This run uses the IHP SG13G2 PDK with a modified .lib file. The gates' delay, capacitance and power values were changed, so the results differ from those of the original IHP SG13G2. The other PDK files (.lef, .gds, wire RC) are unchanged.

<file path="src/rtl/hd_burst_tx_pkg.sv">
// Shared definitions for the burst transmitter: state encoding.
package hd_burst_tx_pkg;

    // IDLE waits for a command, SEND presents a word, GAP idles between words,
    // DONE emits the completion pulse.
    typedef enum logic [1:0] {
        IDLE = 2'd0,
        SEND = 2'd1,
        GAP  = 2'd2,
        DONE = 2'd3
    } state_t;

endpackage

</file>
<file path="src/rtl/hd_burst_tx.sv">
// Burst transmitter: takes a {base, stride, len, gap} command and emits len words
// base, base+stride, ... on a valid/ready stream. An optional idle gap follows each
// non-final word. All stream outputs are registered, so valid never depends on ready.
module hd_burst_tx
    import hd_burst_tx_pkg::*;
#(
    parameter int DATA_WIDTH = 32,
    parameter int LEN_WIDTH  = 8,
    parameter int GAP_WIDTH  = 4
) (
    input  logic                  clk,
    input  logic                  rst,
    input  logic                  cmd_valid,
    output logic                  cmd_ready,
    input  logic [DATA_WIDTH-1:0] cmd_base,
    input  logic [DATA_WIDTH-1:0] cmd_stride,
    input  logic [LEN_WIDTH-1:0]  cmd_len,
    input  logic [GAP_WIDTH-1:0]  cmd_gap,
    input  logic                  ready,
    output logic                  valid_output,
    output logic [DATA_WIDTH-1:0] data_dest,
    output logic                  last_output,
    output logic                  done,
    output logic                  busy
);

    state_t                state;
    state_t                state_nxt;
    logic [DATA_WIDTH-1:0] stride_q;
    logic [GAP_WIDTH-1:0]  gap_q;
    logic [GAP_WIDTH-1:0]  gap_cnt;
    // Words still to be transferred, counting the one currently presented.
    logic [LEN_WIDTH-1:0]  remaining;
    logic                  accept;
    logic                  xfer;
    logic                  final_word;

    assign cmd_ready  = (state == IDLE) && !rst;
    assign accept     = cmd_valid && cmd_ready;
    // valid_output is only ever set in SEND, so xfer implies state == SEND.
    assign xfer       = valid_output && ready;
    assign final_word = (remaining == LEN_WIDTH'(1));

    // Next-state selection.
    always_comb begin
        state_nxt = state;
        case (state)
            IDLE: begin
                if (accept) begin
                    state_nxt = (cmd_len == '0) ? DONE : SEND;
                end
            end
            SEND: begin
                if (xfer) begin
                    if (final_word) begin
                        state_nxt = DONE;
                    end else if (gap_q != '0) begin
                        state_nxt = GAP;
                    end
                end
            end
            GAP: begin
                if (gap_cnt <= GAP_WIDTH'(1)) begin
                    state_nxt = SEND;
                end
            end
            DONE:    state_nxt = IDLE;
            default: state_nxt = IDLE;
        endcase
    end

    // State register.
    always_ff @(posedge clk) begin
        if (rst) begin
            state <= IDLE;
        end else begin
            state <= state_nxt;
        end
    end

    // Datapath and registered outputs; a reset abandons any burst in flight.
    always_ff @(posedge clk) begin
        if (rst) begin
            valid_output <= 1'b0;
            last_output  <= 1'b0;
            done         <= 1'b0;
            busy         <= 1'b0;
            data_dest    <= '0;
            stride_q     <= '0;
            gap_q        <= '0;
            gap_cnt      <= '0;
            remaining    <= '0;
        end else begin
            busy <= (state_nxt != IDLE);
            done <= (state_nxt == DONE);
            case (state)
                IDLE: begin
                    if (accept) begin
                        stride_q     <= cmd_stride;
                        gap_q        <= cmd_gap;
                        remaining    <= cmd_len;
                        data_dest    <= cmd_base;
                        valid_output <= (cmd_len != '0);
                        last_output  <= (cmd_len == LEN_WIDTH'(1));
                    end
                end
                SEND: begin
                    if (xfer) begin
                        remaining <= remaining - LEN_WIDTH'(1);
                        data_dest <= data_dest + stride_q;
                        if (final_word) begin
                            valid_output <= 1'b0;
                            last_output  <= 1'b0;
                        end else if (gap_q == '0) begin
                            last_output <= (remaining == LEN_WIDTH'(2));
                        end else begin
                            valid_output <= 1'b0;
                            last_output  <= 1'b0;
                            gap_cnt      <= gap_q;
                        end
                    end
                end
                GAP: begin
                    if (gap_cnt <= GAP_WIDTH'(1)) begin
                        gap_cnt      <= '0;
                        valid_output <= 1'b1;
                        last_output  <= final_word;
                    end else begin
                        gap_cnt <= gap_cnt - GAP_WIDTH'(1);
                    end
                end
                default: ;
            endcase
        end
    end

endmodule

</file>
<file path="config.mk">
export PLATFORM = ihp-sg13g2
export DESIGN_NAME = hd_burst_tx
export DESIGN_NICKNAME = d
export VERILOG_FILES = /design/src/rtl/hd_burst_tx_pkg.sv /design/src/rtl/hd_burst_tx.sv
export SDC_FILE = /design/constraint.sdc
export NUM_CORES = 1
export LEC_CHECK = 0
export BUFFER_PORTS_ARGS = -buffer_cell sg13g2_buf_2
export CORE_ASPECT_RATIO = 2
export CORE_MARGIN = 22
export CORE_UTILIZATION = 58
export CTS_BUF_LIST = sg13g2_buf_4 sg13g2_buf_8 sg13g2_buf_16
export CTS_CLUSTER_DIAMETER = 200
export DETAILED_ROUTE_END_ITERATION = 10
export HOLD_SLACK_MARGIN = 0.1
export LIB_FILES = /design/modified/sg13g2_stdcell_typ_1p20V_25C.lib
export PLACE_DENSITY = 0.92
export SLEW_MARGIN = 20
export SYNTH_ARGS = -nofsm -noshare
export SYNTH_HDL_FRONTEND = slang
export SYNTH_SLANG_ARGS = --single-unit
export TNS_END_PERCENT = 30
</file>
<file path="constraint.sdc">
create_clock -name clk -period 3.62 [get_ports clk]
set_input_delay 1.086 -clock clk [delete_from_list [all_inputs] [get_ports clk]]
set_output_delay 1.086 -clock clk [all_outputs]
set_load 0.02 [all_outputs]
</file>
<file path="ihp-sg13g2_excerpts/config.mk">
# Excerpt of ihp-sg13g2/config.mk
# The design's config.mk overrides what is set with ?=.
export DONT_USE_CELLS += \
sg13g2_lgcp_1 \
sg13g2_sighold \
sg13g2_slgcp_1 \
sg13g2_dfrbp_2
export IO_PLACER_V ?= Metal2
export IO_PLACER_H ?= Metal3
export CORE_MARGIN ?= 17.5
export PLACE_DENSITY ?= 0.65
export MIN_ROUTING_LAYER    ?= Metal2
export MAX_ROUTING_LAYER    ?= Metal5
</file>
<file path="ihp-sg13g2_excerpts/tech.lef">
# Excerpt of ihp-sg13g2/lef/sg13g2_tech.lef
LAYER Metal2
  TYPE ROUTING ;
  DIRECTION VERTICAL ;
  PITCH 0.48 ;
  WIDTH 0.20 ;
END Metal2
LAYER Metal3
  TYPE ROUTING ;
  DIRECTION HORIZONTAL ;
  PITCH 0.42 ;
  WIDTH 0.20 ;
END Metal3
LAYER Metal4
  TYPE ROUTING ;
  DIRECTION VERTICAL ;
  PITCH 0.48 ;
  WIDTH 0.20 ;
END Metal4
LAYER Metal5
  TYPE ROUTING ;
  DIRECTION HORIZONTAL ;
  PITCH 0.42 ;
  WIDTH 0.20 ;
END Metal5
# Excerpt of ihp-sg13g2/lef/sg13g2_stdcell.lef
SITE CoreSite
  CLASS CORE ;
  SIZE 0.48 BY 3.78 ;
END CoreSite
</file>
<file path="ihp-sg13g2_excerpts/setRC.tcl">
# Excerpt of ihp-sg13g2/setRC.tcl
# kohm/um and pF/um, for estimates until the routed wires are extracted.
set_layer_rc -layer Metal2 -resistance 2.53519E-03 -capacitance 1.69121E-04
set_layer_rc -layer Metal3 -resistance 1.54329E-03 -capacitance 1.82832E-04
set_layer_rc -layer Metal4 -resistance 6.31424E-04 -capacitance 1.66454E-04
set_layer_rc -layer Metal5 -resistance 6.84051E-04 -capacitance 8.57431E-05
set_wire_rc -signal -resistance 2.07259E-03 -capacitance 1.73072E-04
set_wire_rc -clock -resistance 2.48603E-03 -capacitance 1.44812E-04
</file>
<file path="ihp-sg13g2_excerpts/modified/cells.lib">
/* modified .lib: these are not the original PDK's values */
/* Excerpt of the modified library that the flow read. It holds, for a selection of cell families,
   the type with the most instances after synthesis (run 1). Some cells of the worst setup path
   after layout (run 1) are included. Delay tables are given for some arcs of that path, cut to the
   rows and columns near its slews and loads. Where several tables fit an arc's edges, the slowest
   sets its delay; tables that set no delay on this path are left out. The other tables are samples,
   cut to their first index points. Everything else is left out. */
/* /design/modified/sg13g2_stdcell_typ_1p20V_25C.lib (modified) */
library (sg13g2_stdcell_typ_1p20V_25C) {
  delay_model : table_lookup;
  capacitive_load_unit (1,pf);
  leakage_power_unit : "1pW";
  time_unit : "1ns";
  voltage_unit : "1V";
  input_threshold_pct_fall : 50;
  input_threshold_pct_rise : 50;
  nom_voltage : 1.2;
  output_threshold_pct_fall : 50;
  output_threshold_pct_rise : 50;
  slew_lower_threshold_pct_fall : 20;
  slew_lower_threshold_pct_rise : 20;
  slew_upper_threshold_pct_fall : 80;
  slew_upper_threshold_pct_rise : 80;
  power_lut_template (POWER_7x7ds1) {
    variable_1 : input_transition_time;
    variable_2 : total_output_net_capacitance;
  }
  lu_table_template (TIMING_DELAY_7x7ds1) {
    variable_1 : input_net_transition;
    variable_2 : total_output_net_capacitance;
  }
  power_lut_template (passive_POWER_7x1ds1) {
    variable_1 : input_transition_time;
  }
  cell (sg13g2_a21oi_1) {
    area : 9.072;
    cell_leakage_power : 76.6996;
    pin (Y) {
      direction : "output";
      function : "!((A1*A2)+B1)";
    }
    pin (A1) {
      direction : "input";
      capacitance : 0.00349615;
      rise_capacitance : 0.00346367;
      fall_capacitance : 0.00352863;
    }
    pin (A2) {
      direction : "input";
      capacitance : 0.00353741;
      rise_capacitance : 0.00359115;
      fall_capacitance : 0.00348367;
    }
    pin (B1) {
      direction : "input";
      capacitance : 0.00333882;
      rise_capacitance : 0.00342061;
      fall_capacitance : 0.00325704;
    }
  }
  cell (sg13g2_a221oi_1) {
    area : 14.5152;
    pin (Y) {
      direction : "output";
      function : "!((A1*A2)+(B1*B2)+C1)";
      timing () {
        related_pin : "A2";
        timing_sense : negative_unate;
        timing_type : combinational;
        when : "(A1 * B1 * !B2 * !C1)";
        cell_rise (TIMING_DELAY_7x7ds1) {
          index_1 ("0.0186, 0.0966");
          index_2 ("0.001, 0.0234");
          values ( \
            "0.19098, 0.512429", \
            "0.23971, 0.563183" \
          );
        }
      }
    }
    pin (A1) {
      direction : "input";
      capacitance : 0.0034412;
      rise_capacitance : 0.00341185;
      fall_capacitance : 0.00347055;
    }
    pin (A2) {
      direction : "input";
      capacitance : 0.00348287;
      rise_capacitance : 0.00353888;
      fall_capacitance : 0.00342686;
    }
    pin (B1) {
      direction : "input";
      capacitance : 0.00339245;
      rise_capacitance : 0.0033828;
      fall_capacitance : 0.00340211;
    }
    pin (B2) {
      direction : "input";
      capacitance : 0.00350388;
      rise_capacitance : 0.00357889;
      fall_capacitance : 0.00342889;
    }
    pin (C1) {
      direction : "input";
      capacitance : 0.00331284;
      rise_capacitance : 0.00340271;
      fall_capacitance : 0.00322298;
    }
  }
  cell (sg13g2_and2_1) {
    area : 9.072;
    cell_leakage_power : 64.6767;
    pin (X) {
      direction : "output";
      function : "(A*B)";
      timing () {
        related_pin : "A";
        timing_sense : positive_unate;
        timing_type : combinational;
        cell_rise (TIMING_DELAY_7x7ds1) {
          index_1 ("0.0186, 0.0966");
          index_2 ("0.001, 0.0234");
          values ( \
            "0.101435, 0.206675", \
            "0.150685, 0.257415" \
          );
        }
      }
    }
    pin (A) {
      direction : "input";
      capacitance : 0.00221203;
      rise_capacitance : 0.0022136;
      fall_capacitance : 0.00221044;
    }
    pin (B) {
      direction : "input";
      capacitance : 0.00220642;
      rise_capacitance : 0.00225286;
      fall_capacitance : 0.00215998;
    }
  }
  cell (sg13g2_buf_1) {
    area : 7.2576;
    cell_leakage_power : 98.1821;
    pin (X) {
      direction : "output";
      function : "A";
      timing () {
        related_pin : "A";
        timing_sense : positive_unate;
        timing_type : combinational;
        cell_fall (TIMING_DELAY_7x7ds1) {
          index_1 ("0.0186, 0.0966");
          index_2 ("0.001, 0.0234");
          values ( \
            "0.0695618, 0.142416", \
            "0.112835, 0.18762" \
          );
        }
      }
    }
    pin (A) {
      direction : "input";
      capacitance : 0.0027387;
      rise_capacitance : 0.0027742;
      fall_capacitance : 0.0027032;
    }
  }
  cell (sg13g2_dfrbpq_1) {
    area : 48.9888;
    cell_leakage_power : 280.784;
    pin (Q) {
      direction : "output";
      function : "IQ";
    }
    pin (CLK) {
      direction : "input";
      capacitance : 0.00329592;
      rise_capacitance : 0.00353353;
      fall_capacitance : 0.00301871;
      internal_power () {
        rise_power (passive_POWER_7x1ds1) {
          index_1 ("0.0186, 0.0966");
          values ( \
            "0.00806416, 0.00778216" \
          );
        }
      }
    }
    pin (D) {
      direction : "input";
      capacitance : 0.00168935;
      rise_capacitance : 0.00167734;
      fall_capacitance : 0.00170137;
    }
    pin (RESET_B) {
      direction : "input";
      capacitance : 0.00605313;
      rise_capacitance : 0.00606494;
      fall_capacitance : 0.00604327;
    }
    ff (IQ,IQN) {
      clear : "RESET_B'";
      clocked_on : "CLK";
      next_state : "D";
    }
  }
  cell (sg13g2_dfrbpq_2) {
    area : 50.8032;
    pin (Q) {
      direction : "output";
      function : "IQ";
      timing () {
        related_pin : "CLK";
        timing_sense : non_unate;
        timing_type : rising_edge;
        cell_rise (TIMING_DELAY_7x7ds1) {
          index_1 ("0.0186, 0.0966");
          index_2 ("0.001, 0.0468, 0.078");
          values ( \
            "0.271316, 0.387577, 0.458142", \
            "0.332145, 0.448392, 0.518904" \
          );
        }
      }
    }
    pin (CLK) {
      direction : "input";
      capacitance : 0.00330708;
      rise_capacitance : 0.00354509;
      fall_capacitance : 0.00302939;
    }
    pin (D) {
      direction : "input";
      capacitance : 0.0016937;
      rise_capacitance : 0.00168186;
      fall_capacitance : 0.00170556;
    }
    pin (RESET_B) {
      direction : "input";
      capacitance : 0.00610556;
      rise_capacitance : 0.00611789;
      fall_capacitance : 0.00609529;
    }
    ff (IQ,IQN) {
      clear : "RESET_B'";
      clocked_on : "CLK";
      next_state : "D";
    }
  }
  cell (sg13g2_inv_1) {
    area : 5.4432;
    cell_leakage_power : 56.7029;
    pin (Y) {
      direction : "output";
      function : "!(A)";
      timing () {
        related_pin : "A";
        timing_sense : negative_unate;
        timing_type : combinational;
        cell_rise (TIMING_DELAY_7x7ds1) {
          index_1 ("0.0186, 0.0966");
          index_2 ("0.001, 0.0234, 0.039");
          values ( \
            "0.0211816, 0.0874438, 0.131981", \
            "0.0410284, 0.1312, 0.177512" \
          );
        }
      }
    }
    pin (A) {
      direction : "input";
      capacitance : 0.00260938;
      rise_capacitance : 0.00265647;
      fall_capacitance : 0.0025623;
    }
  }
  cell (sg13g2_mux2_1) {
    area : 18.144;
    cell_leakage_power : 206.925;
    pin (X) {
      direction : "output";
      function : "(!S*A0)+(S*A1)";
      timing () {
        related_pin : "A0";
        timing_sense : positive_unate;
        timing_type : combinational;
        cell_rise (TIMING_DELAY_7x7ds1) {
          index_1 ("0.0186, 0.0966");
          index_2 ("0.001, 0.0234, 0.039");
          values ( \
            "0.0738744, 0.139909, 0.181417", \
            "0.107082, 0.173428, 0.215026" \
          );
        }
      }
    }
    pin (A0) {
      direction : "input";
      capacitance : 0.00291958;
      rise_capacitance : 0.00296416;
      fall_capacitance : 0.00287498;
    }
    pin (A1) {
      direction : "input";
      capacitance : 0.00302884;
      rise_capacitance : 0.00307325;
      fall_capacitance : 0.00298444;
    }
    pin (S) {
      direction : "input";
      capacitance : 0.00530283;
      rise_capacitance : 0.00535142;
      fall_capacitance : 0.00525423;
    }
  }
  cell (sg13g2_nand2_1) {
    area : 7.2576;
    cell_leakage_power : 54.4346;
    pin (Y) {
      direction : "output";
      function : "!(A*B)";
      timing () {
        related_pin : "A";
        timing_sense : negative_unate;
        timing_type : combinational;
        cell_rise (TIMING_DELAY_7x7ds1) {
          index_1 ("0.0186, 0.0966");
          index_2 ("0.001, 0.0234, 0.039");
          values ( \
            "0.0197647, 0.0755685, 0.113184", \
            "0.0380239, 0.112676, 0.151633" \
          );
        }
      }
      internal_power () {
        related_pin : "B";
        rise_power (POWER_7x7ds1) {
          index_1 ("0.0186, 0.0966, 0.174");
          index_2 ("0.001, 0.0234, 0.039");
          values ( \
            "0.00153452, 0.00165058, 0.00163117", \
            "0.00141451, 0.0015435, 0.00154758", \
            "0.00150603, 0.00149498, 0.00152418" \
          );
        }
      }
    }
    pin (A) {
      direction : "input";
      capacitance : 0.00285707;
      rise_capacitance : 0.00289836;
      fall_capacitance : 0.00281578;
    }
    pin (B) {
      direction : "input";
      capacitance : 0.00294834;
      rise_capacitance : 0.00306507;
      fall_capacitance : 0.0028316;
    }
  }
  cell (sg13g2_nor2_1) {
    area : 7.2576;
    cell_leakage_power : 42.291;
    pin (Y) {
      direction : "output";
      function : "!(A+B)";
      timing () {
        related_pin : "B";
        timing_sense : negative_unate;
        timing_type : combinational;
        cell_fall (TIMING_DELAY_7x7ds1) {
          index_1 ("0.174, 0.3294");
          index_2 ("0.001, 0.0234, 0.039");
          values ( \
            "0.0616343, 0.174197, 0.223952", \
            "0.0778222, 0.232282, 0.296406" \
          );
        }
      }
    }
    pin (A) {
      direction : "input";
      capacitance : 0.00261498;
      rise_capacitance : 0.00259047;
      fall_capacitance : 0.00263949;
    }
    pin (B) {
      direction : "input";
      capacitance : 0.00251039;
      rise_capacitance : 0.00257378;
      fall_capacitance : 0.00244699;
    }
  }
  cell (sg13g2_o21ai_1) {
    area : 9.072;
    cell_leakage_power : 122.841;
    pin (Y) {
      direction : "output";
      function : "!((A1+A2)*B1)";
      timing () {
        related_pin : "A2";
        timing_sense : negative_unate;
        timing_type : combinational;
        cell_fall (TIMING_DELAY_7x7ds1) {
          index_1 ("0.0966, 0.174");
          index_2 ("0.001, 0.0234");
          values ( \
            "0.0863405, 0.232863", \
            "0.103874, 0.27276" \
          );
        }
      }
      internal_power () {
        related_pin : "B1";
        rise_power (POWER_7x7ds1) {
          index_1 ("0.0186, 0.0966, 0.174");
          index_2 ("0.001, 0.0234, 0.039");
          values ( \
            "0.00210589, 0.0027445, 0.00273502", \
            "0.00191518, 0.002451, 0.00249946", \
            "0.00209956, 0.00227113, 0.00244068" \
          );
        }
      }
    }
    pin (A1) {
      direction : "input";
      capacitance : 0.00340527;
      rise_capacitance : 0.00349882;
      fall_capacitance : 0.00331171;
    }
    pin (A2) {
      direction : "input";
      capacitance : 0.00337401;
      rise_capacitance : 0.00356282;
      fall_capacitance : 0.0031852;
    }
    pin (B1) {
      direction : "input";
      capacitance : 0.00324173;
      rise_capacitance : 0.00333262;
      fall_capacitance : 0.00315084;
    }
  }
  cell (sg13g2_or2_1) {
    area : 9.072;
    cell_leakage_power : 56.2985;
    pin (X) {
      direction : "output";
      function : "(A+B)";
      timing () {
        related_pin : "A";
        timing_sense : positive_unate;
        timing_type : combinational;
        cell_fall (TIMING_DELAY_7x7ds1) {
          index_1 ("0.0186, 0.0966, 0.174");
          index_2 ("0.001, 0.0234");
          values ( \
            "0.137238, 0.232916", \
            "0.18069, 0.277586", \
            "0.211041, 0.310427" \
          );
        }
      }
    }
    pin (A) {
      direction : "input";
      capacitance : 0.00278969;
      rise_capacitance : 0.00277901;
      fall_capacitance : 0.00280035;
    }
    pin (B) {
      direction : "input";
      capacitance : 0.00259575;
      rise_capacitance : 0.00265432;
      fall_capacitance : 0.00253716;
    }
  }
  cell (sg13g2_tiehi) {
    area : 7.2576;
    cell_leakage_power : 27.8717;
    pin (L_HI) {
      direction : "output";
      function : "1";
    }
  }
  cell (sg13g2_xnor2_1) {
    area : 14.5152;
    cell_leakage_power : 93.4882;
    pin (Y) {
      direction : "output";
      function : "!(A^B)";
    }
    pin (A) {
      direction : "input";
      capacitance : 0.00579044;
      rise_capacitance : 0.00582463;
      fall_capacitance : 0.00575626;
    }
    pin (B) {
      direction : "input";
      capacitance : 0.00524096;
      rise_capacitance : 0.0052629;
      fall_capacitance : 0.00521902;
    }
  }
  cell (sg13g2_xor2_1) {
    area : 14.5152;
    pin (X) {
      direction : "output";
      function : "(A^B)";
      timing () {
        related_pin : "B";
        timing_sense : positive_unate;
        timing_type : combinational;
        when : "!A";
        cell_rise (TIMING_DELAY_7x7ds1) {
          index_1 ("0.0966, 0.174, 0.3294");
          index_2 ("0.001, 0.0234, 0.039");
          values ( \
            "0.123164, 0.27473, 0.378692", \
            "0.147863, 0.299517, 0.403467", \
            "0.184329, 0.336355, 0.440553" \
          );
        }
      }
    }
    pin (A) {
      direction : "input";
      capacitance : 0.00591763;
      rise_capacitance : 0.00598806;
      fall_capacitance : 0.00584719;
    }
    pin (B) {
      direction : "input";
      capacitance : 0.00528968;
      rise_capacitance : 0.00537327;
      fall_capacitance : 0.00520608;
    }
  }
}
</file>
The following results are with the modified .lib, not the original.
Use of the excerpt's cells after synthesis (run 1)
{"lib_cell": "nand2_1", "n": 126, "total_area_um2": 914.5}
{"lib_cell": "o21ai_1", "n": 110, "total_area_um2": 997.9}
{"lib_cell": "dfrbpq_1", "n": 86, "total_area_um2": 4213.0}
{"lib_cell": "nor2_1", "n": 60, "total_area_um2": 435.5}
{"lib_cell": "a21oi_1", "n": 47, "total_area_um2": 426.4}
{"lib_cell": "buf_1", "n": 43, "total_area_um2": 312.1}
{"lib_cell": "inv_1", "n": 43, "total_area_um2": 234.1}
{"lib_cell": "xnor2_1", "n": 30, "total_area_um2": 435.5}
{"lib_cell": "a221oi_1", "n": 24, "total_area_um2": 348.4}
{"lib_cell": "xor2_1", "n": 19, "total_area_um2": 275.8}
{"lib_cell": "or2_1", "n": 15, "total_area_um2": 136.1}
{"lib_cell": "and2_1", "n": 12, "total_area_um2": 108.9}
{"lib_cell": "mux2_1", "n": 7, "total_area_um2": 127.0}
{"lib_cell": "tiehi", "n": 1, "total_area_um2": 7.3}
{"lib_cell": "other types (22)", "n": 154, "total_area_um2": 1719.3}
{"lib_cell": "all cells", "n": 777, "total_area_um2": 10691.5}

Worst setup path after layout (run 1), arc by arc
Loads are pin plus wire capacitance. Wire resistance can move a delay away from a plain table lookup.
{"block": "layout_path_start", "path_type": "flip-flop to flip-flop", "launch_clk_at_ns": 0.4402}
{"lib_cell": "dfrbpq_2", "arc": "CLK->Q", "edge_in_out": "rise->rise", "wire_delay_in_ns": 0.0000, "input_slew_ns": 0.0451, "output_load_pF": 0.0255, "cell_delay_ns": 0.3541, "t_out_ns": 0.7943}
{"lib_cell": "a22oi_1", "arc": "B2->Y", "edge_in_out": "rise->fall", "wire_delay_in_ns": 0.0003, "input_slew_ns": 0.1025, "output_load_pF": 0.0068, "cell_delay_ns": 0.1452, "t_out_ns": 0.9398}
{"lib_cell": "or2_1", "arc": "A->X", "edge_in_out": "fall->fall", "wire_delay_in_ns": 0.0000, "input_slew_ns": 0.1271, "output_load_pF": 0.0205, "cell_delay_ns": 0.2776, "t_out_ns": 1.2174}
{"lib_cell": "a221oi_1", "arc": "B2->Y", "edge_in_out": "fall->rise", "wire_delay_in_ns": 0.0002, "input_slew_ns": 0.1195, "output_load_pF": 0.0116, "cell_delay_ns": 0.3841, "t_out_ns": 1.6016}
{"lib_cell": "o21ai_1", "arc": "A1->Y", "edge_in_out": "rise->fall", "wire_delay_in_ns": 0.0002, "input_slew_ns": 0.3351, "output_load_pF": 0.0147, "cell_delay_ns": 0.2760, "t_out_ns": 1.8778}
{"lib_cell": "a21oi_2", "arc": "A2->Y", "edge_in_out": "fall->rise", "wire_delay_in_ns": 0.0002, "input_slew_ns": 0.1925, "output_load_pF": 0.0083, "cell_delay_ns": 0.1962, "t_out_ns": 2.0742}
{"lib_cell": "a221oi_1", "arc": "A1->Y", "edge_in_out": "rise->fall", "wire_delay_in_ns": 0.0000, "input_slew_ns": 0.1215, "output_load_pF": 0.0041, "cell_delay_ns": 0.1781, "t_out_ns": 2.2524}
{"lib_cell": "buf_2", "arc": "A->X", "edge_in_out": "fall->fall", "wire_delay_in_ns": 0.0000, "input_slew_ns": 0.1408, "output_load_pF": 0.0173, "cell_delay_ns": 0.1762, "t_out_ns": 2.4287}
{"lib_cell": "buf_1", "arc": "A->X", "edge_in_out": "fall->fall", "wire_delay_in_ns": 0.0004, "input_slew_ns": 0.0551, "output_load_pF": 0.0079, "cell_delay_ns": 0.1124, "t_out_ns": 2.5414}
{"lib_cell": "buf_1", "arc": "A->X", "edge_in_out": "fall->fall", "wire_delay_in_ns": 0.0001, "input_slew_ns": 0.0452, "output_load_pF": 0.0095, "cell_delay_ns": 0.1122, "t_out_ns": 2.6538}
{"lib_cell": "nor3_1", "arc": "A->Y", "edge_in_out": "fall->rise", "wire_delay_in_ns": 0.0002, "input_slew_ns": 0.0512, "output_load_pF": 0.0096, "cell_delay_ns": 0.1852, "t_out_ns": 2.8391}
{"lib_cell": "nor2_1", "arc": "B->Y", "edge_in_out": "rise->fall", "wire_delay_in_ns": 0.0001, "input_slew_ns": 0.1925, "output_load_pF": 0.0105, "cell_delay_ns": 0.1135, "t_out_ns": 2.9527}
{"lib_cell": "o21ai_1", "arc": "A2->Y", "edge_in_out": "fall->rise", "wire_delay_in_ns": 0.0001, "input_slew_ns": 0.0804, "output_load_pF": 0.0061, "cell_delay_ns": 0.1639, "t_out_ns": 3.1166}
{"lib_cell": "xor2_1", "arc": "B->X", "edge_in_out": "rise->rise", "wire_delay_in_ns": 0.0000, "input_slew_ns": 0.1428, "output_load_pF": 0.0089, "cell_delay_ns": 0.1911, "t_out_ns": 3.3078}
{"lib_cell": "o21ai_1", "arc": "A2->Y", "edge_in_out": "rise->fall", "wire_delay_in_ns": 0.0000, "input_slew_ns": 0.1206, "output_load_pF": 0.0038, "cell_delay_ns": 0.1110, "t_out_ns": 3.4189}
{"lib_cell": "a221oi_1", "arc": "A2->Y", "edge_in_out": "fall->rise", "wire_delay_in_ns": 0.0000, "input_slew_ns": 0.0927, "output_load_pF": 0.0027, "cell_delay_ns": 0.2613, "t_out_ns": 3.6802}
{"block": "layout_path_end", "arrival_ns": 3.6802, "required_ns": 3.8059, "slack_ns": 0.1257}

The following results are with the modified .lib, not the original.
==> impl_metrics.ini, run 1 <==
[layout]
syn_to_final_growth_pct = 24.6
multi_input_area_sq_mm = 0.00580
fillers = 835
fin_area_sq_mm = 0.0133
seqCellArea_sq_mm = 0.00423
nNetsFinal = 1104
antenna_cells = 0
post_route_cells_drive_above_1_share = 0.150
post-route-util = 0.738

[timing]
finalWorstSetupSlack_ps = 126
maxSlewHeadroom = 0.819
drv_slew = 0
period_needed_ps = 3490
drv_fanout = 1
max_freq_ghz = 0.286
fin_crit_sh = 0.965
rsz0062_at_grt = yes
hold_violations = 0
tightest_slew_ps = 454
finalSetupViolations = 0
finalClockSkew_ps = 14.0

[global_route]
grt_pass1_wl_mm = 39.7
antenna_found_initial = 0
grt_overflow_total = 0
grt_usage = 0.109
grt_pass1_vias = 5890
grt_start_max_net_pins = 17

[yosys]
synth_cell_types = 36
synthesis.area_sq_mm = 0.0107
synth_area_leaders = dfrbpq_1 (39%), o21ai_1 (9.3%), nand2_1 (8.6%)
yosys_warnings = 1
synth_ff_type = dfrbpq_1
ys_ff_latch = 86
yosysTopAreaCellShare = 0.394
seq_area_frac_synth = 0.394
ys_top_cells_by_count = nand2_1 (126), o21ai_1 (110), dfrbpq_1 (86)
synth.most_common_cell = nand2_1
yosys.area.top_type = dfrbpq_1
synth_area_per_cell_sq_um = 13.8
synth_cells = 777

[setup_path]
arrival_ps = 3680
start_kind = register
cp_top_family = compound AO/OA/AOI/OAI gates
crit_chain = a22oi_1 -> or2_1 -> a221oi_1 -> o21ai_1 -> a21oi_2 -> a221oi_1 -> buf_2 -> buf_1 -> buf_1 -> nor3_1 -> nor2_1 -> o21ai_1 -> xor2_1 -> o21ai_1 -> a221oi_1
critPathSlowestCell = a221oi_1
required_ps = 3810
cp.buffers_inverters = 3
crit_type = reg -> reg
crit_path_max_incr_delay_ps = 380
crit_path_end_kind = register
cp_max_fo = 5

[clocking]
clockBufferDepth = 2
clk_latency_ps = 450
hold_buffers = 0
cts-root-buf = buf_8
cts_buffers = 17
cts_tree = done
htreeDepth = 4
clk_pin_slew_ps = 50
cts_sinks = 86

[pwr]
finalPower_uw = 2540
leakagePower_uw = 0.221
power_density_mw_per_mm2 = 190
vdd_drop_max_mv = 1.67

[worst_hold_path]
hold_path_class = reg -> reg

[detailed_routing]
wl_mm = 26.0
wl_metal4_mm = 2.33
drc_errors = 0
drt-initial-drc-count = 556
wl_metal2_mm = 13.7
vias_per_cell = 6.19
ant_nets = 0
wl_metal3_mm = 9.91
num_vias = 6387
dr.pass1.iters = 6
wl_per_cell_microns = 25.2

[run_status]
violations = fanout limit
status = finished with violations

[die]
die_area_sq_mm = 0.0330
io_pins = 117
die_height_microns = 236
row_count = 50
start_util = 0.592
nWellTaps = 0
core-area_sq_mm = 0.0181
die_w_microns = 140

[placed_design]
hpwl_mm = 20.2
place.gp.congestion = 0.560
preCtsSetupSlack_ps = 49.8
port_buffers = 116
placed_area_sq_mm = 0.0124

[job]
drv_cap = 0
[routing by layer]
layer | GRT usage | share of wire | up-vias
Metal5 | 0 | 0.0016 | -
Metal4 | 0.00789 | 0.090 | 7
Metal3 | 0.140 | 0.38 | 372
Metal2 | 0.309 | 0.53 | 2840
Metal1 | - | - | 3168
[cell usage in the layout (no fill, tap or decap), types with 25 or more instances in the layout]
master	instances
nand2_1	126
nor2_1	59
a21oi_1	47
buf_2	120
dfrbpq_1	79
xnor2_1	30
tiehi	86
o21ai_1	110
inv_1	53
buf_1	72
nor3_1	25
[cell families after synthesis]
| family | count (synthesis) | share of synthesized area |
|---|---|---|
| flip-flops | 86 | 0.394 |
| multiplexers | 8 | 0.0137 |
| XOR/XNOR | 49 | 0.0665 |
| other | 1 | 0.000679 |
| AND/OR/NAND/NOR | 314 | 0.246 |
| AO/OA/AOI/OAI | 225 | 0.215 |
| buffers and inverters | 94 | 0.0636 |
[cell type report]
cell class                      instances  area share
Multi-Input combinational cell        596       0.435
Clock buffer                           17      0.0563
Clock inverter                         10     0.00409
Inverter                               44      0.0184
Sequential cell                        86       0.317
Tie cell                               86      0.0469
Timing Repair Buffer                  193       0.122
[final timing paths]
kind              slack (ps)                         end  depth (start not counted)                      start
setup / recovery         130  data_dest[29]$_SDFFE_PP0P_                         15  data_dest[1]$_SDFFE_PP0P_
setup reg to reg         130  data_dest[29]$_SDFFE_PP0P_                         15  data_dest[1]$_SDFFE_PP0P_
hold reg to reg          480       gap_q[3]$_SDFFE_PP0P_                          2      gap_q[3]$_SDFFE_PP0P_
hold / removal           480       gap_q[3]$_SDFFE_PP0P_                          2      gap_q[3]$_SDFFE_PP0P_
[per-stage QoR]
stage	setup TNS, ps	cells	hold slack (ps)
floorplan	0	862	428
global placement	0	994	456
detailed placement	0	994	461
CTS	0	1023	478
global route	-358	1032	525
finish	0	1032	480
[power by group]
| part | internal, uW | switching (uW) |
|---|---|---|
| Clock | 766 | 356 |
| Combinational | 139 | 220 |
| Sequential | 997 | 57.8 |
| Total | 1900 | 634 |
[tightest hold or removal path, cell delays in order (launching register included)]
cell and delay [ps]:
dfrbpq_1 310, nand2_1 50, o21ai_1 70
[flip-flops by register name (all words and copies together), names as in the netlist]
name,flops
busy,1
data_dest,32
done,1
gap_cnt,4
gap_q,4
last_output,1
remaining,8
state,2
stride_q,32
valid_output,1
[timing repair]
item / in CTS / in global routing
setup endpoints to repair: 2 / 9
gates resized for setup: 0 / 9
setup buffers: 2 / 9
pin swaps: 1 / 16
(Power assumes the default switching activity.)
==> run 2: changes to the inputs <==
--- a/config.mk
+++ b/config.mk
@@ -5,16 +5,17 @@
 export SDC_FILE = /design/constraint.sdc
 export NUM_CORES = 1
 export LEC_CHECK = 0
+export ABC_AREA = 1
 export BUFFER_PORTS_ARGS = -buffer_cell sg13g2_buf_2
 export CORE_ASPECT_RATIO = 2
 export CORE_MARGIN = 22
-export CORE_UTILIZATION = 58
+export CORE_UTILIZATION = 57
 export CTS_BUF_LIST = sg13g2_buf_4 sg13g2_buf_8 sg13g2_buf_16
 export CTS_CLUSTER_DIAMETER = 200
 export DETAILED_ROUTE_END_ITERATION = 10
 export HOLD_SLACK_MARGIN = 0.1
 export LIB_FILES = /design/modified/sg13g2_stdcell_typ_1p20V_25C.lib
-export PLACE_DENSITY = 0.92
+export PLACE_DENSITY = 0.91
 export SLEW_MARGIN = 20
 export SYNTH_ARGS = -nofsm -noshare
 export SYNTH_HDL_FRONTEND = slang
The following results are with the modified .lib, not the original.
==> run 2 against run 1 <==
The run still ends with fanout limit unresolved. First-iteration DRC count shrank 40%. Synthesized area down 1.0%. Via count shrank 11%. Largest cell class unchanged.
==> impl_metrics.ini, run 2 <==
[layout]
syn_to_final_growth_pct = 23.2
antenna_cells = 0
nNetsFinal = 1134
largestRegisters = data_dest x32, stride_q x32, remaining x8
final_cell_mix = nand2_1 (137), inv_1 (134), buf_2 (118)
layout.cells.most_common = nand2_1
post_route_cells_drive_above_1_share = 0.208

[pwr]
intPower_uw = 2270
leakagePower_uw = 0.233
vdd_drop_max_mv = 3.76
swShare = 0.332
pwr-share-comb = 0.307
power_frac_seq = 0.364
p_sw_uw = 1130
power.share.clock = 0.330
power_density_mw_per_mm2 = 261

[die]
start_util = 0.583
die_w_microns = 140
row_count = 50
die_area_sq_mm = 0.0332
core-area_sq_mm = 0.0181
io_pins = 117
nWellTaps = 0
die_height_microns = 237

[setup_path]
start_kind = input pin
crit_path_max_incr_delay_ps = 230
crit_top_cell = buf_2
cp_max_fo = 8
arrival_ps = 1620
critPathSlowestCell = buf_2
crit_type = in -> out
crit_path_end_kind = output pin
required_ps = 2530
crit_chain = buf_2 -> nor3_1 -> buf_2

[yosys]
yosys.area.top_type = dfrbpq_1
synthesis.area_sq_mm = 0.0106
synth_area_per_cell_sq_um = 12.9
synth.most_common_cell = nand2_1
synth_ff_type = dfrbpq_1
synth_cells = 818
ys_top_cells_by_count = nand2_1 (137), inv_1 (124), o21ai_1 (115)
seq_area_frac_synth = 0.398
synth_area_leaders = dfrbpq_1 (40%), o21ai_1 (9.9%), nand2_1 (9.4%)
synth_cell_types = 30
ys_ff_latch = 86
yosysTopAreaCellShare = 0.398
yosys_warnings = 1

[timing]
finalSetupViolations = 0
drv_fanout = 1
fin_crit_sh = 0.746
finalWorstSetupSlack_ps = 918
hold_violations = 0
maxSlewHeadroom = 0.849
rsz0062_at_grt = no
max_freq_ghz = 0.370
period_needed_ps = 2700
drv_slew = 0
finalClockSkew_ps = 5.33
tns_ps = 0
tightest_slew_ps = 378

[placed_design]
place.gp.congestion = 0.533
preCtsSetupSlack_ps = 569
hpwl_mm = 18.9
port_buffers = 116

[detailed_routing]
wl_metal3_mm = 8.59
drc_errors = 0
ant_nets = 0
wl_metal4_mm = 1.26
wl_per_cell_microns = 21.7
vias_per_cell = 5.33
num_vias = 5665
wl_metal2_mm = 13.2
dr.pass1.iters = 5
wl_mm = 23.1
drt-initial-drc-count = 333

[clocking]
cts_buffers = 17
hold_buffers = 0
cts_sinks = 86
clk_latency_ps = 450
cts_setup_buffers = 0
htreeDepth = 4
clk_pin_slew_ps = 40
cts_tree = done
clockBufferDepth = 2
cts_resized = 0
cts-root-buf = buf_8

[global_route]
antenna_found_initial = 0
grt_overflow_total = 0
grt_pass1_wl_mm = 35.5
grt_pass1_vias = 5403
grt_start_max_net_pins = 17
grt_usage = 0.0970

[run_status]
status = finished with violations
violations = fanout limit

[job]
drv_cap = 0

[worst_hold_path]
hold_path_class = reg -> reg
[run 2: cell count changes in the layout (fill, tap and decap cells not counted), sizes merged, moves of 12 or more]
cell,change
or2,-14
nor3,-15
nand3,+30
buf,-28
nand2,+63
a21o,+12
nand2b,+16
a221oi,-21
a21oi,-21
xnor2,-24
a22oi,-20
inv,+100
and2,-12
[run 2: kinds of logic after synthesis]
kind of cell	after synthesis	share of synthesized area
other cells	1	0.000686
simple gates	345	0.280
xor+xnor	29	0.0398
flops	86	0.398
compound gates	180	0.167
buf+inv	177	0.114
[run 2: metrics by stage]
step	util	hold WS [ps]	cells	total power, uW	area (sq um)
finish	0.719	468	1062	3400	13000
global route	0.719	495	1062	3590	13000
CTS	0.719	469	1062	3410	13000
detailed placement	0.674	448	1035	2280	12200
global placement	0.674	443	1035	2250	12200
floorplan	-	428	903	1970	11200
[run 2: layer usage]
layer   track usage  share of wire
Metal5            0         0.0013
Metal4      0.00539          0.054
Metal3        0.124           0.37
Metal2        0.279           0.57
[run 2: path summary, 6_finish.rpt]
kind / from / to / slack [ps] / depth (start not counted)
worst min-delay path: stride_q[23]$_SDFFE_PP0P_ / stride_q[23]$_SDFFE_PP0P_ / 470 / 2
worst max register to register: data_dest[2]$_SDFFE_PP0P_ / data_dest[20]$_SDFFE_PP0P_ / 1000 / 26
worst min register to register: stride_q[23]$_SDFFE_PP0P_ / stride_q[23]$_SDFFE_PP0P_ / 470 / 2
worst max-delay path: rst / cmd_ready / 920 / 3
[run 2: area by class of cell]
cell class / count / area, sq um
Multi-Input combinational cell: 554 / 5150
Fill cell: 904 / 5110
Sequential cell: 86 / 4210
Timing Repair Buffer: 165 / 1410
Inverter: 144 / 831
Clock buffer: 17 / 749
Tie cell: 86 / 624
Clock inverter: 10 / 54.4
[run 2: critical path, delay by kind of cell]
family | cells | cell delay, ps
buffers and inverters | 2 | 360
AND/OR/NAND/NOR | 1 | 160
[run 2: power by group through the flow]
stage / sequential, uW / clock (uW) / combinational (uW)
after CTS: 1240 / 1130 / 1040
final: 1240 / 1120 / 1040
after global routing: 1260 / 1170 / 1160
after floorplan: 1280 / 0 / 696
after global placement: 1250 / 0 / 1000
after detailed placement: 1250 / 0 / 1030
==> run 3: changes to the inputs <==
==> constraint.sdc (replaced) <==
create_clock -name clk -period 2.6 [get_ports clk]
set_input_delay 0.78 -clock clk [delete_from_list [all_inputs] [get_ports clk]]
set_output_delay 0.78 -clock clk [all_outputs]
set_load 0.02 [all_outputs]
The following results are with the modified .lib, not the original.
==> run 3 against run 2 <==
The run still ends with fanout limit unresolved. Cell area is 1.8% higher. Worst setup slack worse by 920 ps. Clock skew about the same. Via count rose by 4.2%. Critical endpoint is now data_dest[20]$_SDFFE_PP0P_. Largest cell class unchanged. Largest power group unchanged. Highest routed layer unchanged.
==> impl_metrics.ini, run 3 (synthesis results as in run 2) <==
[pwr]
leakagePower_uw = 0.233
power_density_mw_per_mm2 = 364
vdd_drop_max_mv = 6.84

[detailed_routing]
drc_errors = 0
wl_mm = 23.8
vias_per_cell = 5.45
wl_per_cell_microns = 22.0
drt-initial-drc-count = 404
ant_nets = 0
num_vias = 5902
dr.pass1.iters = 5

[global_route]
grt_pass1_wl_mm = 36.3
grt_start_max_net_pins = 17
grt_pass1_vias = 5545
antenna_found_initial = 0
grt_overflow_total = 0
grt_usage = 0.0984

[setup_path]
cp_max_fo = 3
ff2ff_path_depth = 26
r2r_start = stride_q[2]$_SDFFE_PP0P_
crit_path_end_kind = register
timing.rr.end = data_dest[20]$_SDFFE_PP0P_
critPathLaunch = stride_q[2]$_SDFFE_PP0P_
crit_type = reg -> reg
arrival_ps = 2870
start_kind = register
r2r_setup_slack_ps = 0.8
required_ps = 2870

[timing]
finalSetupViolations = 0
finalClockSkew_ps = 5.30
hold_violations = 0
fin_crit_sh = 1.00
drv_fanout = 1
drv_slew = 0
tightest_slew_ps = 306
max_freq_ghz = 0.385
maxSlewHeadroom = 0.878
rsz0062_at_grt = yes
period_needed_ps = 2600

[die]
io_pins = 117
core-area_sq_mm = 0.0181
nWellTaps = 0
row_count = 50
start_util = 0.583
die_height_microns = 237
die_w_microns = 140
die_area_sq_mm = 0.0332

[placed_design]
port_buffers = 116
placed_area_sq_mm = 0.0123
placed_cells = 1042
place.gp.congestion = 0.534
hpwl_mm = 19.0

[layout]
fin_area_sq_mm = 0.0133
post_route_cells_drive_above_1_share = 0.221
nNetsFinal = 1154
largestRegisters = data_dest x32, stride_q x32, remaining x8
syn_to_final_growth_pct = 25.4
antenna_cells = 0
final_cell_mix = nand2_1 (133), inv_1 (132), buf_2 (120)
layout.cells.most_common = nand2_1
post-route-util = 0.732
stdcell_count = 1082

[clocking]
clockBufferDepth = 2
cts_buffers = 17
htreeDepth = 4
clk_latency_ps = 450
cts_sinks = 86
clk_pin_slew_ps = 40
cts_tree = done
cts-root-buf = buf_8

[run_status]
violations = fanout limit
status = finished with violations

[worst_hold_path]
whs_path_depth = 2
whs_endpoint = stride_q[24]$_SDFFE_PP0P_
hold_path.startpoint = stride_q[24]$_SDFFE_PP0P_
hold_path_class = reg -> reg

[job]
drv_cap = 0
-- run 3: routing by layer --
metal	global-route usage	up-vias	wire length [microns]
Metal1	-	3080	-
Metal2	0.284	2539	13000
Metal3	0.126	281	8960
Metal4	0.00411	2	1850
Metal5	0	-	17
-- run 3: stage by stage --
step                setup WS (ps)  TNS, ps  total power (uW)  hold WS [ps]
floorplan                    64.1        0              2750           428
global placement              163        0              3180           445
detailed placement           55.9        0              3230           456
CTS                          7.75        0              4810           478
global route                 -245    -1790              5090           502
finish                      0.806        0              4830           471
-- run 3: worst max path at each step --
stage / end / slack (ps) / cells past startpoint
2_1_floorplan: remaining[7]$_SDFFE_PP0P_ / 60 / 13
5_1_grt: data_dest[20]$_SDFFE_PP0P_ / -250 / 26
3_5_place_dp: data_dest[27]$_SDFFE_PP0P_ / 60 / 38
3_3_place_gp: data_dest[20]$_SDFFE_PP0P_ / 160 / 26
4_1_cts: data_dest[20]$_SDFFE_PP0P_ / 8 / 26
6_report: data_dest[20]$_SDFFE_PP0P_ / 0.8 / 26
-- run 3: cell type report --
| cell class | instances | area (sq um) |
|---|---|---|
| Sequential cell | 86 | 4220 |
| Tie cell | 86 | 624 |
| Timing Repair Buffer | 185 | 1610 |
| Fill cell | 860 | 4870 |
| Inverter | 144 | 835 |
| Clock inverter | 10 | 54.4 |
| Clock buffer | 17 | 749 |
| Multi-Input combinational cell | 554 | 5180 |
-- run 3: report_power, final --
part	internal, uW	switching (uW)
clock	1070	491
sequential	1570	156
combinational	575	964
total	3210	1610
-- run 3: repair_timing --
item                       in CTS  in global routing
hold buffers                    0                  0
setup buffers                   0                 13
setup endpoints to repair       0                 13
gates resized for setup         0                 12
hold endpoints to repair        0                  0
-- run 3: critical path, cell delays in order (launching register included) --
cell	delay (ps)
dfrbpq_2	340
xor2_1	210
nand2_2	90
nand3_1	60
nand3_1	120
nand2_2	60
inv_2	30
o21ai_1	170
nand2b_1	80
nand3_1	60
nand3_1	80
nand2b_2	40
nand3_1	90
nand2b_2	50
nand3_1	70
nand2b_2	40
nand3_1	70
nand2b_2	40
nand3_1	70
nand2b_2	40
nand3_1	70
nand2_2	50
xnor2_1	140
o21ai_1	130
o21ai_1	80
nand2_1	70
inv_2	30
